### src/rtl/muldiv_pkg.sv
// muldiv_pkg: shared state encoding, mode codes and default width for the mul/div sequencer.
package muldiv_pkg;
  localparam int XLEN_DEF = 32;
  localparam logic MODE_MUL = 1'b0;
  localparam logic MODE_DIV = 1'b1;
  typedef enum logic [1:0] {S_IDLE, S_MUL, S_DIV, S_OUT} state_t;
endpackage

### src/rtl/muldiv_sequencer_if.sv
// muldiv_sequencer_if: request/result bundle between ALU control and the mul/div sequencer.
interface muldiv_sequencer_if #(parameter int XLEN = muldiv_pkg::XLEN_DEF);
  logic valid;
  logic mode;
  logic [XLEN-1:0] in_a;
  logic [XLEN-1:0] in_b;
  logic stall;
  logic done;
  logic [XLEN-1:0] out_lo;
  logic [XLEN-1:0] out_hi;
  modport master (output valid, mode, in_a, in_b, input stall, done, out_lo, out_hi);
  modport slave (input valid, mode, in_a, in_b, output stall, done, out_lo, out_hi);
endinterface

### src/rtl/muldiv_step.sv
// muldiv_step: one shift-add multiply or restoring-divide iteration on the {hi,lo} accumulator.
module muldiv_step
  import muldiv_pkg::*;
#(
  parameter int XLEN = XLEN_DEF
) (
  input  logic              mode_i,
  input  logic [2*XLEN-1:0] acc_i,
  input  logic [XLEN-1:0]   b_i,
  output logic [2*XLEN-1:0] acc_o
);
  logic [XLEN-1:0] hi, lo;
  logic [XLEN:0] sum, r_sh, trial;
  logic fits;
  assign {hi, lo} = acc_i;
  assign sum = {1'b0, hi} + (lo[0] ? {1'b0, b_i} : '0);
  assign r_sh = {hi, lo[XLEN-1]};
  // r_sh < 2*B, so the top bit of the difference is exactly the borrow
  assign trial = r_sh - {1'b0, b_i};
  assign fits = ~trial[XLEN];
  assign acc_o = (mode_i == MODE_DIV)
               ? {fits ? trial[XLEN-1:0] : r_sh[XLEN-1:0], lo[XLEN-2:0], fits}
               : {sum, lo[XLEN-1:1]};
endmodule

### src/rtl/muldiv_sequencer.sv
// muldiv_sequencer: 32-iteration unsigned MUL/DIV controller that stalls EX and pulses done with the result.
module muldiv_sequencer
  import muldiv_pkg::*;
#(
  parameter int XLEN = XLEN_DEF
) (
  input logic clk,
  input logic rst_n,
  muldiv_sequencer_if.slave bus
);
  localparam int CNT_W = $clog2(XLEN);
  state_t state_q;
  logic [CNT_W-1:0] cnt_q;
  logic [XLEN-1:0] b_q, out_lo_q, out_hi_q;
  logic [2*XLEN-1:0] acc_q, acc_d;
  logic last;
  muldiv_step #(.XLEN(XLEN)) u_step (
    .mode_i(state_q == S_DIV),
    .acc_i (acc_q),
    .b_i   (b_q),
    .acc_o (acc_d)
  );
  assign last = cnt_q == CNT_W'(XLEN - 1);
  assign bus.stall = rst_n & ((state_q == S_IDLE & bus.valid) | state_q == S_MUL | state_q == S_DIV);
  assign bus.done = state_q == S_OUT;
  assign bus.out_lo = out_lo_q;
  assign bus.out_hi = out_hi_q;
  always_ff @(posedge clk or negedge rst_n) begin
    if (!rst_n) begin
      state_q <= S_IDLE;
      cnt_q <= '0;
      b_q <= '0;
      acc_q <= '0;
      out_lo_q <= '0;
      out_hi_q <= '0;
    end else begin
      case (state_q)
        S_IDLE: if (bus.valid) begin
          b_q <= bus.in_b;
          cnt_q <= '0;
          acc_q <= {{XLEN{1'b0}}, bus.in_a};
          // divide by zero skips iteration: quotient all ones, remainder = dividend
          if (bus.mode == MODE_MUL) state_q <= S_MUL;
          else if (bus.in_b != '0) state_q <= S_DIV;
          else begin
            state_q <= S_OUT;
            out_lo_q <= '1;
            out_hi_q <= bus.in_a;
          end
        end
        S_MUL, S_DIV: begin
          acc_q <= acc_d;
          cnt_q <= cnt_q + 1'b1;
          if (last) begin
            state_q <= S_OUT;
            out_lo_q <= acc_d[XLEN-1:0];
            out_hi_q <= acc_d[2*XLEN-1:XLEN];
          end
        end
        default: state_q <= S_IDLE;
      endcase
    end
  end
endmodule

### src/flat_wrapper.sv
// flat-port wrapper written by rule: the top's interface ports become plain ports
module muldiv_sequencer_flat import muldiv_pkg::*;
#(
  parameter int XLEN = XLEN_DEF
)
  (clk, rst_n, bus_valid, bus_mode, bus_in_a, bus_in_b, bus_stall, bus_done, bus_out_lo, bus_out_hi);
  muldiv_sequencer_if #(.XLEN(XLEN)) bus_i ();
  input logic clk;
  input logic rst_n;
  input wire logic [$bits(bus_i.valid)-1:0] bus_valid;
  input wire logic [$bits(bus_i.mode)-1:0] bus_mode;
  input wire logic [$bits(bus_i.in_a)-1:0] bus_in_a;
  input wire logic [$bits(bus_i.in_b)-1:0] bus_in_b;
  output wire logic [$bits(bus_i.stall)-1:0] bus_stall;
  output wire logic [$bits(bus_i.done)-1:0] bus_done;
  output wire logic [$bits(bus_i.out_lo)-1:0] bus_out_lo;
  output wire logic [$bits(bus_i.out_hi)-1:0] bus_out_hi;
  assign bus_i.valid = bus_valid;
  assign bus_i.mode = bus_mode;
  assign bus_i.in_a = bus_in_a;
  assign bus_i.in_b = bus_in_b;
  assign bus_stall = bus_i.stall;
  assign bus_done = bus_i.done;
  assign bus_out_lo = bus_i.out_lo;
  assign bus_out_hi = bus_i.out_hi;
  muldiv_sequencer #(.XLEN(XLEN)) u_core (.clk(clk), .rst_n(rst_n), .bus(bus_i));
endmodule
### config.mk
export PLATFORM = asap7
export DESIGN_NAME = muldiv_sequencer_flat
export DESIGN_NICKNAME = d
export VERILOG_FILES = /design/src/rtl/muldiv_pkg.sv /design/src/rtl/muldiv_sequencer_if.sv /design/src/rtl/muldiv_step.sv /design/src/rtl/muldiv_sequencer.sv /design/src/flat_wrapper.sv
export SDC_FILE = /design/constraint.sdc
export NUM_CORES = 1
export LEC_CHECK = 0
export BUFFER_PORTS_ARGS = -buffer_cell BUFx3_ASAP7_75t_R
export CORE_MARGIN = 1.5
export CORE_UTILIZATION = 55
export CORNER = TC
export CTS_BUF_LIST = BUFx8_ASAP7_75t_R BUFx16f_ASAP7_75t_R
export DETAILED_ROUTE_END_ITERATION = 7
export PLACE_DENSITY_LB_ADDON = 0.15
export SYNTH_ARGS = -nofsm -noshare
export SYNTH_HDL_FRONTEND = slang
export SYNTH_HIERARCHICAL = 1
export SYNTH_MINIMUM_KEEP_SIZE = 0
export SYNTH_SLANG_ARGS = --single-unit
### constraint.sdc
# times in ps, capacitances in fF
create_clock -name clk -period 695 [get_ports clk]
set_input_delay 208.5 -clock clk [delete_from_list [all_inputs] [get_ports clk]]
set_output_delay 208.5 -clock clk [all_outputs]
set_load 5 [all_outputs]
### asap7_excerpts/config.mk
# Some lines of asap7/config.mk
# A value set with ?= is a default, which the design's own settings replace.
export DONT_USE_CELLS          = *x1p*_ASAP7* *xp*_ASAP7*
export DONT_USE_CELLS          += SDF* ICG*
export MIN_ROUTING_LAYER       ?= M2
export MIN_CLK_ROUTING_LAYER   ?= M4
export MAX_ROUTING_LAYER       ?= M7
### asap7_excerpts/tech.lef
# Some lines of asap7/lef/asap7_tech_1x_201209.lef
LAYER M2
  TYPE ROUTING ;
  DIRECTION HORIZONTAL ;
  WIDTH 0.018 ;
  PITCH 0.045 0.036 ;
END M2
LAYER M3
  TYPE ROUTING ;
  DIRECTION VERTICAL ;
  PITCH 0.036 ;
  WIDTH 0.018 ;
END M3
LAYER M4
  TYPE ROUTING ;
  DIRECTION HORIZONTAL ;
  PITCH 0.048 ;
  WIDTH 0.024 ;
END M4
LAYER M5
  TYPE ROUTING ;
  DIRECTION VERTICAL ;
  PITCH 0.048 ;
  WIDTH 0.024 ;
END M5
LAYER M6
  TYPE ROUTING ;
  DIRECTION HORIZONTAL ;
  PITCH 0.064 ;
  WIDTH 0.032 ;
END M6
LAYER M7
  TYPE ROUTING ;
  DIRECTION VERTICAL ;
  PITCH 0.064 ;
  WIDTH 0.032 ;
  TYPE ROUTING ;
  DIRECTION VERTICAL ;
END M7
# Some lines of asap7/lef/asap7sc7p5t_28_R_1x_220121a.lef
SITE asap7sc7p5t
  CLASS CORE ;
  SIZE 0.054 BY 0.270 ;
END asap7sc7p5t
### asap7_excerpts/setRC.tcl
# Some lines of asap7/setRC.tcl
# kohm/um and fF/um, for estimates until the routed wires are extracted.
set_layer_rc -layer M2 -resistance 4.62311E-02 -capacitance 1.84542E-01
set_layer_rc -layer M3 -resistance 3.63251E-02 -capacitance 1.53955E-01
set_layer_rc -layer M4 -resistance 2.03083E-02 -capacitance 1.89434E-01
set_layer_rc -layer M5 -resistance 1.93005E-02 -capacitance 1.71593E-01
set_layer_rc -layer M6 -resistance 1.18619E-02 -capacitance 1.76146E-01
set_layer_rc -layer M7 -resistance 1.25311E-02 -capacitance 1.47030E-01
set_wire_rc -signal -resistance 3.23151E-02 -capacitance 1.73323E-01
set_wire_rc -clock -resistance 5.13971E-02 -capacitance 1.44549E-01
### asap7_excerpts/cells.lib
/* Parts of the Liberty data used for synthesis and timing (excerpt, values as in the source). It
   holds, for a selection of cell families, the type with the most instances after synthesis of the
   first run. It also covers part of the worst setup path after layout of the first run. Delay
   tables are given for some arcs of that path. Where several tables fit an arc's edges, the slowest
   sets its delay; tables that set no delay on this path are left out. All files have the units and
   conditions of the first. Other cells, attributes and tables are omitted. */
/* asap7/lib/NLDM/asap7sc7p5t_AO_RVT_TT_nldm_211120.lib.gz */
library (asap7sc7p5t_AO_RVT_TT_nldm_211120) {
  delay_model : table_lookup;
  capacitive_load_unit (1,ff);
  leakage_power_unit : "1pW";
  time_unit : "1ps";
  voltage_unit : "1V";
  nom_temperature : 25;
  nom_voltage : 0.7;
  operating_conditions (PVT_0P7V_25C) {
    process : 1;
    temperature : 25;
    voltage : 0.7;
  }
  cell (AO21x1_ASAP7_75t_R) {
    area : 0.08748;
    leakage_power () {
      value : 121.333;
    }
    pin (Y) {
      direction : output;
      function : "(A1 * A2) + (B)";
    }
    pin (A1) {
      direction : input;
      capacitance : 0.556025;
    }
    pin (A2) {
      direction : input;
      capacitance : 0.57002;
    }
    pin (B) {
      direction : input;
      capacitance : 0.570737;
    }
  }
}
/* asap7/lib/NLDM/asap7sc7p5t_INVBUF_RVT_TT_nldm_220122.lib.gz */
library (asap7sc7p5t_INVBUF_RVT_TT_nldm_211120) {
  lu_table_template (delay_template_7x7_x1) {
    variable_1 : input_net_transition;
    variable_2 : total_output_net_capacitance;
  }
  cell (INVx1_ASAP7_75t_R) {
    area : 0.04374;
    leakage_power () {
      value : 51.1588;
    }
    pin (Y) {
      direction : output;
      function : "!A";
      timing () {
        related_pin : "A";
        timing_sense : negative_unate;
        timing_type : combinational;
        cell_rise (delay_template_7x7_x1) {
          index_1 ("5, 10, 20, 40, 80, 160, 320");
          index_2 ("0.72, 1.44, 2.88, 5.76, 11.52, 23.04, 46.08");
          values ( \
            "6.90715, 9.84125, 15.5755, 26.9756, 49.6911, 95.0852, 185.841", \
            "8.69936, 11.6159, 17.3129, 28.738, 51.4415, 96.774, 187.526", \
            "11.5932, 15.2686, 21.1646, 32.4575, 55.0418, 100.506, 191.151", \
            "15.6899, 20.6986, 28.2361, 39.9619, 62.513, 107.798, 198.791", \
            "21.0838, 28.1233, 38.7407, 54.3196, 77.9532, 123.03, 213.516", \
            "28.5652, 38.3047, 53.061, 74.7708, 106.1, 154.007, 243.749", \
            "38.8422, 52.0426, 72.259, 102.852, 146.785, 210.057, 305.864" \
          );
        }
      }
    }
    pin (A) {
      direction : input;
      capacitance : 0.619928;
    }
  }
}
/* asap7/lib/NLDM/asap7sc7p5t_SEQ_RVT_TT_nldm_220123.lib */
library (asap7sc7p5t_SEQ_RVT_TT_nldm_220123) {
  cell (DFFASRHQNx1_ASAP7_75t_R) {
    area : 0.37908;
    leakage_power () {
      value : 288.555;
    }
    pin (QN) {
      direction : output;
      function : "IQN";
    }
    pin (CLK) {
      direction : input;
      capacitance : 0.462899;
    }
    pin (D) {
      direction : input;
      capacitance : 0.561679;
    }
    pin (RESETN) {
      direction : input;
      capacitance : 0.73979;
    }
    pin (SETN) {
      direction : input;
      capacitance : 1.07945;
    }
    ff (IQN,IQNN) {
      clear : "!SETN";
      clocked_on : "CLK";
      next_state : "!D";
      preset : "!RESETN";
    }
  }
}
/* asap7/lib/NLDM/asap7sc7p5t_SIMPLE_RVT_TT_nldm_211120.lib.gz */
library (asap7sc7p5t_SIMPLE_RVT_TT_nldm_211120) {
  lu_table_template (delay_template_7x7_x1) {
    variable_1 : input_net_transition;
    variable_2 : total_output_net_capacitance;
  }
  cell (AND2x2_ASAP7_75t_R) {
    area : 0.08748;
    leakage_power () {
      value : 149.786;
    }
    pin (Y) {
      direction : output;
      function : "(A * B)";
    }
    pin (A) {
      direction : input;
      capacitance : 0.483326;
    }
    pin (B) {
      direction : input;
      capacitance : 0.526322;
    }
  }
  cell (AND3x4_ASAP7_75t_R) {
    area : 0.20412;
    pin (Y) {
      direction : output;
      function : "(A * B * C)";
      timing () {
        related_pin : "C";
        timing_sense : positive_unate;
        timing_type : combinational;
        cell_rise (delay_template_7x7_x1) {
          index_1 ("5, 10, 20, 40, 80, 160, 320");
          index_2 ("2.88, 5.76, 11.52, 23.04, 46.08, 92.16, 184.32");
          values ( \
            "27.9807, 32.2054, 39.2313, 51.5948, 74.9552, 120.961, 212.702", \
            "29.1977, 33.4311, 40.4512, 52.8164, 76.175, 122.193, 213.932", \
            "31.2124, 35.4305, 42.4532, 54.8187, 78.1851, 124.199, 215.941", \
            "34.5504, 38.8005, 45.8211, 58.2186, 81.5913, 127.594, 219.334", \
            "39.4374, 43.837, 51.0378, 63.6578, 87.092, 133.154, 224.854", \
            "46.3679, 50.9219, 58.3003, 71.0348, 94.6331, 140.882, 232.65", \
            "54.2965, 59.2569, 67.0111, 80.1116, 103.843, 149.985, 241.94" \
          );
        }
      }
    }
    pin (A) {
      direction : input;
      capacitance : 0.994911;
    }
    pin (B) {
      direction : input;
      capacitance : 0.952843;
    }
    pin (C) {
      direction : input;
      capacitance : 0.984791;
    }
  }
  cell (OR3x1_ASAP7_75t_R) {
    area : 0.08748;
    leakage_power () {
      value : 98.7865;
    }
    pin (Y) {
      direction : output;
      function : "(A) + (B) + (C)";
    }
    pin (A) {
      direction : input;
      capacitance : 0.591509;
    }
    pin (B) {
      direction : input;
      capacitance : 0.553062;
    }
    pin (C) {
      direction : input;
      capacitance : 0.553348;
    }
  }
  cell (XNOR2x1_ASAP7_75t_R) {
    area : 0.17496;
    pin (Y) {
      direction : output;
      function : "(A * B) + (!A * !B)";
      timing () {
        related_pin : "B";
        timing_sense : positive_unate;
        timing_type : combinational;
        when : "A";
        cell_fall (delay_template_7x7_x1) {
          index_1 ("5, 10, 20, 40, 80, 160, 320");
          index_2 ("0.72, 1.44, 2.88, 5.76, 11.52, 23.04, 46.08");
          values ( \
            "17.3507, 19.8004, 24.2503, 32.6754, 49.1452, 81.8777, 147.213", \
            "19.1761, 21.5968, 26.0556, 34.4887, 50.9703, 83.7253, 149.04", \
            "22.696, 25.1206, 29.5674, 38.0097, 54.4997, 87.2699, 152.594", \
            "28.4958, 30.9651, 35.5032, 43.9435, 60.4816, 93.2513, 158.608", \
            "36.5114, 39.0664, 43.6352, 52.0927, 68.6626, 101.473, 166.807", \
            "47.3347, 50.1134, 54.8961, 63.4127, 79.9219, 112.735, 178.112", \
            "62.1633, 65.3265, 70.4781, 79.2042, 95.6688, 128.389, 193.74" \
          );
        }
      }
    }
    pin (A) {
      direction : input;
      capacitance : 1.51956;
    }
    pin (B) {
      direction : input;
      capacitance : 1.51635;
    }
  }
}
# Cells and area after synthesis of the first run, for the excerpt's cell types
synth_cell_usage:
  columns: ["lib_cell", "n", "area_um2"]
  rows:
  - ["AND2x2", 235, 20.558]
  - ["INVx1", 232, 10.148]
  - ["DFFASRHQNx1", 167, 63.306]
  - ["AO21x1", 160, 13.997]
  - ["OR3x1", 111, 9.710]
  - ["AND3x4", 1, 0.204]
  - ["XNOR2x1", 1, 0.175]
  - ["other types (41)", 998, 120.547]
  - ["all cells", 1905, 238.645]

# Slew, load and delay along the final worst setup path of the first run
# Loads are pin plus wire capacitance. Wire resistance can move a delay away from a plain table lookup.
layout_launch:
  path_kind: "reg-to-reg"
  launch_clock_arrival_ps: 79.7
layout_path_arcs:
  columns: ["lib_cell", "arc", "edge_in_out", "input_wire_delay_ps", "input_slew_ps", "fanout", "load_fF", "arc_delay_ps", "out_arrival_ps"]
  rows:
  - ["DFFASRHQNx1", "CLK->QN", "rise->fall", 0.0, 14.2, 2, 1.93, 64.3, 143.9]
  - ["INVx1", "A->Y", "fall->rise", 0.1, 31.8, 11, 10.76, 55.3, 199.4]
  - ["INVx1", "A->Y", "rise->fall", 0.3, 102.8, 7, 5.74, 51.5, 251.2]
  - ["NAND2x1", "B->Y", "fall->rise", 0.4, 61.3, 3, 2.58, 33.7, 285.3]
  - ["AND3x4", "C->Y", "rise->rise", 0.2, 46.2, 4, 2.94, 35.3, 320.7]
  - ["AND4x2", "C->Y", "rise->rise", 0.4, 15.6, 4, 4.10, 45.1, 366.2]
  - ["AOI211x1", "A1->Y", "rise->fall", 0.8, 29.9, 1, 0.80, 20.3, 387.3]
  - ["OA31x2", "B1->Y", "fall->fall", 0.1, 23.9, 4, 3.94, 39.6, 427.0]
  - ["XNOR2x1", "B->Y", "fall->fall", 0.4, 22.8, 1, 0.73, 23.5, 451.0]
  - ["BUFx3", "A->Y", "fall->fall", 0.1, 18.9, 43, 40.81, 58.1, 509.2]
  - ["NAND2x1", "B->Y", "fall->rise", 5.7, 110.3, 2, 3.08, 47.5, 562.4]
  - ["OA211x2", "A2->Y", "rise->rise", 0.1, 55.8, 2, 1.83, 39.7, 602.2]
  - ["AOI211x1", "A1->Y", "rise->fall", 0.3, 16.8, 1, 1.13, 19.5, 622.0]
  - ["AOI22x1", "B1->Y", "fall->rise", 0.1, 56.5, 1, 0.78, 23.5, 645.6]
layout_path_end:
  arrival_ps: 645.6
  required_time_ps: 745.9
  setup_slack_ps: 100.3

==> results of run 1 <==
-- cells in the final DEF (no fill, tap or decap), types with 4 or more instances in the layout --
cell         synthesis  routed
BUFx6f               7       4
AOI21x1             23      23
DFFASRHQNx1        167     167
NOR2x1              49      49
AO31x2              15      15
BUFx8                0       4
NAND3x1              6       6
AO221x1             26      26
BUFx3               33     144
INVx2                5       8
AO211x2              6       6
AND4x1              25      25
AND2x2             235     235
OR4x1               18      18
INVx1              232     230
OA31x2              19      19
TIEHIx1              1     167
NAND2x1             66      66
OAI21x1             30      30
XNOR2x2            109     109
AND3x1              66      66
AND5x1              19      19
AO32x1              20      20
AO22x1              37      37
AOI22x1             36      36
OA211x2             30      30
MAJx2               35      35
XOR2x2              27      27
AO21x1             160     159
OR2x2               16      16
OA21x2              99      99
OR3x1              111     111
NOR3x1               8       8
AOI211x1            41      41
OAI22x1              4       4
BUFx16f              0      16
-- logic make-up after synthesis --
group	after synthesis	synth area share [%]
xor+xnor	137	9.21
buf+inv	383	9.51
other cells	1	0.0183
simple gates	623	23.8
flops	167	26.5
fa+ha+maj	37	2.10
compound gates	557	28.8
-- per-stage QoR --
step / std cells / cell area (um^2) / setup slack [ps] / hold slack [ps]
after global routing: 2258 / 259 / 84.7 / 58.3
after CTS: 2258 / 259 / 107 / 56.9
after floorplan: 2071 / 246 / 65.8 / 55.0
after global placement: 2226 / 251 / 129 / 57.2
final: 2258 / 259 / 100 / 56.8
after detailed placement: 2226 / 251 / 121 / 57.3
-- metal layers --
metal	global-route usage (%)	up-vias	share of wire [%]
M7	0	-	0
M6	0	0	0
M5	1.80	0	1.5
M4	3.22	91	12
M3	22.5	1333	46
M2	30.9	10400	41
M1	-	6786	-
-- registers in the layout (all words and copies together), names as in the netlist --
signal and cells:
u_core/b_q 32, u_core/acc_q 64, u_core/cnt_q 5, u_core/state_q 2, u_core/bus.out_lo 32, u_core/bus.out_hi 32
-- how the worst max path moves through the flow --
| stage | startpoint | endpoint | cells past startpoint |
|---|---|---|---|
| 2_1_floorplan | u_core/acc_q[0] | u_core/bus.out_hi[31] | 21 |
| 3_3_place_gp | u_core/b_q[26] | u_core/acc_q[0] | 14 |
| 3_5_place_dp | u_core/b_q[26] | u_core/bus.out_hi[23] | 13 |
| 4_1_cts | u_core/b_q[26] | u_core/bus.out_hi[23] | 13 |
| 5_1_grt | u_core/b_q[26] | u_core/bus.out_hi[23] | 13 |
| 6_report | u_core/b_q[26] | u_core/bus.out_hi[23] | 13 |
-- where the power goes --
part           internal [mW]  switching, mW
clock network          0.186          0.136
logic                   1.23           1.38
registers              0.497         0.0740
total                   1.91           1.59
-- worst max-delay path: cells and delay by family, from the launching register on --
family | cells | cell delay, ps
compound gates | 5 | 143
xor+xnor | 1 | 24
buf+inv | 3 | 165
flops | 1 | 64
simple gates | 4 | 162
-- final cells by class --
class | instances | share of cell area [%]
Clock inverter | 12 | 0.592
Tie cell | 167 | 2.82
Inverter | 237 | 4.05
Sequential cell | 167 | 24.5
Multi-Input combinational cell | 1354 | 59.0
Tap cell | 152 | 1.71
Timing Repair Buffer | 149 | 5.13
Clock buffer | 20 | 2.25
==> flow_summary.json, run 1 <==
{
  "critPathSlowestCell": "DFFASRHQNx1",
  "overflow": 0,
  "synth_cells": 1905,
  "routabilityCongestion": 0.626,
  "grt_max_degree": 93,
  "reg2reg_to": "u_core/bus.out_hi[23]",
  "max_freq_mhz": 1680,
  "clock_path_buffers": 2,
  "multi_input_area_um2": 153,
  "fp.dieW_um": 23.8,
  "antennaDiodeCount": 0,
  "crit_type": "flop to flop",
  "cts_resized": 0,
  "r2r_slack_ps": 100,
  "grt_pass1_vias": 16000,
  "slew_violations": 0,
  "wirelength_mm": 5.75,
  "clk_latency_ps": 82,
  "min_path_cells": 1,
  "tightest_slew_ps": 278,
  "syn_area_um2": 239,
  "rr_worst_depth": 13,
  "yosysTopAreaCellShare_pct": 26.5,
  "wl_m2_mm": 2.35,
  "die_h_um": 23.8,
  "skew_ps": 8.28,
  "num_rows": 76,
  "m4WireLength_um": 676,
  "io_pins": 134,
  "drc": 0,
  "regArea_um2": 63.3,
  "area_growth_pct": 8.44,
  "drtAntennaViolNets": 0,
  "cts_tree": "built",
  "yosysTopAreaCell": "DFFASRHQNx1",
  "grt_first_pass_wirelength_mm": 8.74,
  "wire_per_inst_um": 2.55,
  "core_um2": 427,
  "wl_m3_mm": 2.64,
  "fin_crit_sh_pct": 85.6,
  "synth_seq_cells": 167,
  "h-tree-depth": 4,
  "layout_min_cycle_time_ps": 595,
  "routed_via_density": 8.22,
  "postCtsHoldBufs": 0,
  "hold_viol_final": 0,
  "crit_chain": "INVx1 > INVx1 > NAND2x1 > AND3x4 > AND4x2 > AOI211x1 > OA31x2 > XNOR2x1 > BUFx3 > NAND2x1 > OA211x2 > AOI211x1 > AOI22x1",
  "power_density_nw_per_um2": 13500,
  "min_from": "u_core/bus.out_hi[24]",
  "hpwlAfterDp_mm": 4.35,
  "rsz0062_at_grt": "false",
  "synth_area_per_cell_um2": 0.125,
  "cts_setup_buffers": 0,
  "slowest_delay_ps": 64,
  "clockRootBuffer": "BUFx8",
  "num_vias": 18600,
  "n_fill_cell": 2361,
  "yosys-top-cells-count": "AND2x2 (235), INVx1 (232), DFFASRHQNx1 (167)",
  "synth_warnings": 34,
  "synthArstFlopShare_pct": 100,
  "critical_path.startpoint_type": "flop",
  "fin_util_pct": 60.7,
  "finalSetupTns_ps": 0,
  "ys.flop_type": "DFFASRHQNx1",
  "grt_usage_pct": 11.9,
  "dr.pass1.iters": 4,
  "report.power.total_mw": 3.50,
  "clk_pin_slew_worst_paths_ps": 15,
  "yosysUniqueCellTypes": 48,
  "endpoint_kind": "flop",
  "cp_data_arrival_time_ps": 646,
  "p_leak_nw": 192,
  "clock_sinks": 167,
  "port_buffers": 133,
  "relSlewSlack_pct": 13.1,
  "hp-class": "flop to flop",
  "worst_ep_required_time_ps": 746,
  "start_util_pct": 55.9,
  "peakVddDrop_v": 0.00435,
  "cts_buffers": 17,
  "drt_iter0_markers": 506,
  "synth-seq-area-share_pct": 26.5,
  "hold_end": "u_core/bus.out_hi[24]",
  "drive_above_1_share_pct": 37.5,
  "drv_cap": 0,
  "run_status": "completed",
  "path_max_fanout": 43,
  "fin_nets": 2163,
  "r2r_start": "u_core/b_q[26]",
  "setup_viol": 0,
  "synth.most_common_cell": "AND2x2",
  "fp.dieArea_um2": 568,
  "synth_area_leaders": "DFFASRHQNx1 (27%), AND2x2 (8.6%), XNOR2x2 (7.3%)"
}
Note: power is estimated with default switching activity, not from simulation.
==> inputs of run 2 (changes only) <==
--- a/config.mk
+++ b/config.mk
@@ -7,7 +7,7 @@
 export LEC_CHECK = 0
 export BUFFER_PORTS_ARGS = -buffer_cell BUFx3_ASAP7_75t_R
 export CORE_MARGIN = 1.5
-export CORE_UTILIZATION = 55
+export CORE_UTILIZATION = 45
 export CORNER = TC
 export CTS_BUF_LIST = BUFx8_ASAP7_75t_R BUFx16f_ASAP7_75t_R
 export DETAILED_ROUTE_END_ITERATION = 7
==> constraint.sdc (replaced) <==
# times in ps, capacitances in fF
create_clock -name clk -period 695 [get_ports clk]
set_input_delay 208.5 -clock clk [delete_from_list [all_inputs] [get_ports clk]]
set_output_delay 208.5 -clock clk [all_outputs]
set_load 0.5 [all_outputs]
==> run 2 against run 1 <==
- cell count up 0.71%
- maximum frequency about the same
- power down 3.5%
- hold slack better by 0.26 ps
- combinational power down 4%
- non-clock buffer count up 1
- worst setup slack worse by 0.30 ps
- global-route usage down 1.6 points
- critical path depth unchanged
- core utilization down 11 points
- critical path type unchanged
- clock power down 6.5%
==> flow_summary.json, run 2 (synthesis results as in run 1) <==
{
  "drc": 0,
  "die_h_um": 26.0,
  "endpoint_kind": "flop",
  "io_pins": 134,
  "grt_usage_pct": 10.3,
  "run_status": "completed",
  "core_um2": 522,
  "regMostFlops": "u_core/acc_q",
  "grt_pass1_vias": 15900,
  "worst_ep_required_time_ps": 748,
  "skew_ps": 8.36,
  "wirelength_mm": 5.87,
  "clk_latency_ps": 84,
  "path_max_fanout": 43,
  "drive_above_1_share_pct": 37.3,
  "num_vias": 18400,
  "mostFrequentLayoutCells": "AND2x2 (235), INVx1 (234), DFFASRHQNx1 (167), TIEHIx1 (167), AO21x1 (159)",
  "clockRootBuffer": "BUFx8",
  "cts_tree": "built",
  "setup_viol": 0,
  "cts_buffers": 17,
  "fp.dieW_um": 26.0,
  "start_util_pct": 45.7,
  "grt_max_degree": 112,
  "drv_cap": 0,
  "hold_viol_final": 0,
  "holdWs_ps": 57.1,
  "layout.cells.most_common": "AND2x2",
  "area_growth_pct": 8.35,
  "cts_setup_buffers": 0,
  "drt_iter0_markers": 541,
  "peakVddDrop_v": 0.00295,
  "drtAntennaViolNets": 0,
  "clock_sinks": 167,
  "p_leak_nw": 191,
  "fin_nets": 2164,
  "cp_data_arrival_time_ps": 648,
  "fin_crit_sh_pct": 85.6,
  "fp.dieArea_um2": 677,
  "finalSetupTns_ps": 0,
  "report.power.total_mw": 3.38,
  "cts_resized": 0,
  "hpwlAfterDp_mm": 4.48,
  "wl_m2_mm": 2.56,
  "routed_via_density": 8.09,
  "clock_path_buffers": 2,
  "num_rows": 84,
  "postCtsHoldBufs": 0,
  "max_freq_mhz": 1680,
  "h-tree-depth": 4,
  "layout_min_cycle_time_ps": 595,
  "overflow": 0,
  "wl_m3_mm": 2.65,
  "m4WireLength_um": 579,
  "relSlewSlack_pct": 3.64,
  "power_density_nw_per_um2": 13100,
  "hp-class": "flop to flop",
  "critical_path.startpoint_type": "flop",
  "largest_register_ffs": 64,
  "clk_pin_slew_worst_paths_ps": 15,
  "n_fill_cell": 2860,
  "antennaDiodeCount": 0,
  "rsz0062_at_grt": "false",
  "dr.pass1.iters": 4,
  "wire_per_inst_um": 2.58,
  "routabilityCongestion": 0.591,
  "tightest_slew_ps": 308,
  "port_buffers": 133,
  "grt_first_pass_wirelength_mm": 8.88,
  "slew_violations": 0,
  "crit_type": "flop to flop"
}
run 2: cell types whose count changed in the layout (fill, tap and decap cells not counted), sizes merged:
cell,change
INV,+4
BUF,-2
CKINVDC,-2
run 2: cell type report:
type,instances,area [um^2],area share [%]
clock inverters,14,1.09,0.423
multi-input cells,1354,153,59.0
clock buffers,17,5.31,2.05
inverters,237,10.5,4.05
repair buffers,150,13.5,5.24
well taps,168,4.90,1.89
flip-flops and latches,167,63.3,24.5
tie cells,167,7.30,2.83
run 2: layer usage:
metal	vias up	share of wire (%)	track usage [%]
M2	10400	44	26.8
M5	0	1.5	1.51
M6	0	0	0
M7	-	0	0
M1	6786	-	-
M3	1112	45	18.9
M4	102	9.9	3.14
run 2: report_power, final:
group / total (mW) / internal (mW) / leakage [nW] / switching (mW)
logic: 2.51 / 1.23 / 152 / 1.28
registers: 0.572 / 0.498 / 29.8 / 0.0744
clock network: 0.301 / 0.171 / 9.63 / 0.130
total: 3.38 / 1.89 / 191 / 1.49
run 2: metrics by stage:
step / utilization, % / cells / instance area (um^2) / setup slack [ps]
2_1_floorplan: - / 2071 / 246 / 65.8
3_3_place_gp: 48.3 / 2243 / 252 / 123
3_5_place_dp: 48.3 / 2243 / 252 / 117
4_1_cts: 49.6 / 2274 / 259 / 105
5_1_grt: 49.6 / 2274 / 259 / 81.3
6_report: 49.6 / 2274 / 259 / 100
run 2: final timing paths:
kind | slack [ps] | end | depth (start not counted) | from
worst min register to register | 57 | u_core/bus.out_hi[7] | 1 | u_core/bus.out_hi[7]
worst min-delay path | 57 | u_core/bus.out_hi[7] | 1 | u_core/bus.out_hi[7]
worst max register to register | 100 | u_core/bus.out_hi[5] | 13 | u_core/b_q[26]
min in group asynchronous | 124 | u_core/bus.out_lo[4] | 1 | rst_n
worst max-delay path | 100 | u_core/bus.out_hi[5] | 13 | u_core/b_q[26]
max in group asynchronous | 296 | u_core/b_q[1] | 3 | rst_n
run 2: worst max-delay path, stage by stage (launching register included):
cell         delay, ps
DFFASRHQNx1         64
INVx1               54
INVx1               51
NAND2x1             32
AND3x4              36
AND4x2              45
AOI211x1            20
OA31x2              40
XNOR2x1             15
BUFx3               70
AND3x1              44
OA31x2              30
AOI211x1            19
AOI22x1             23
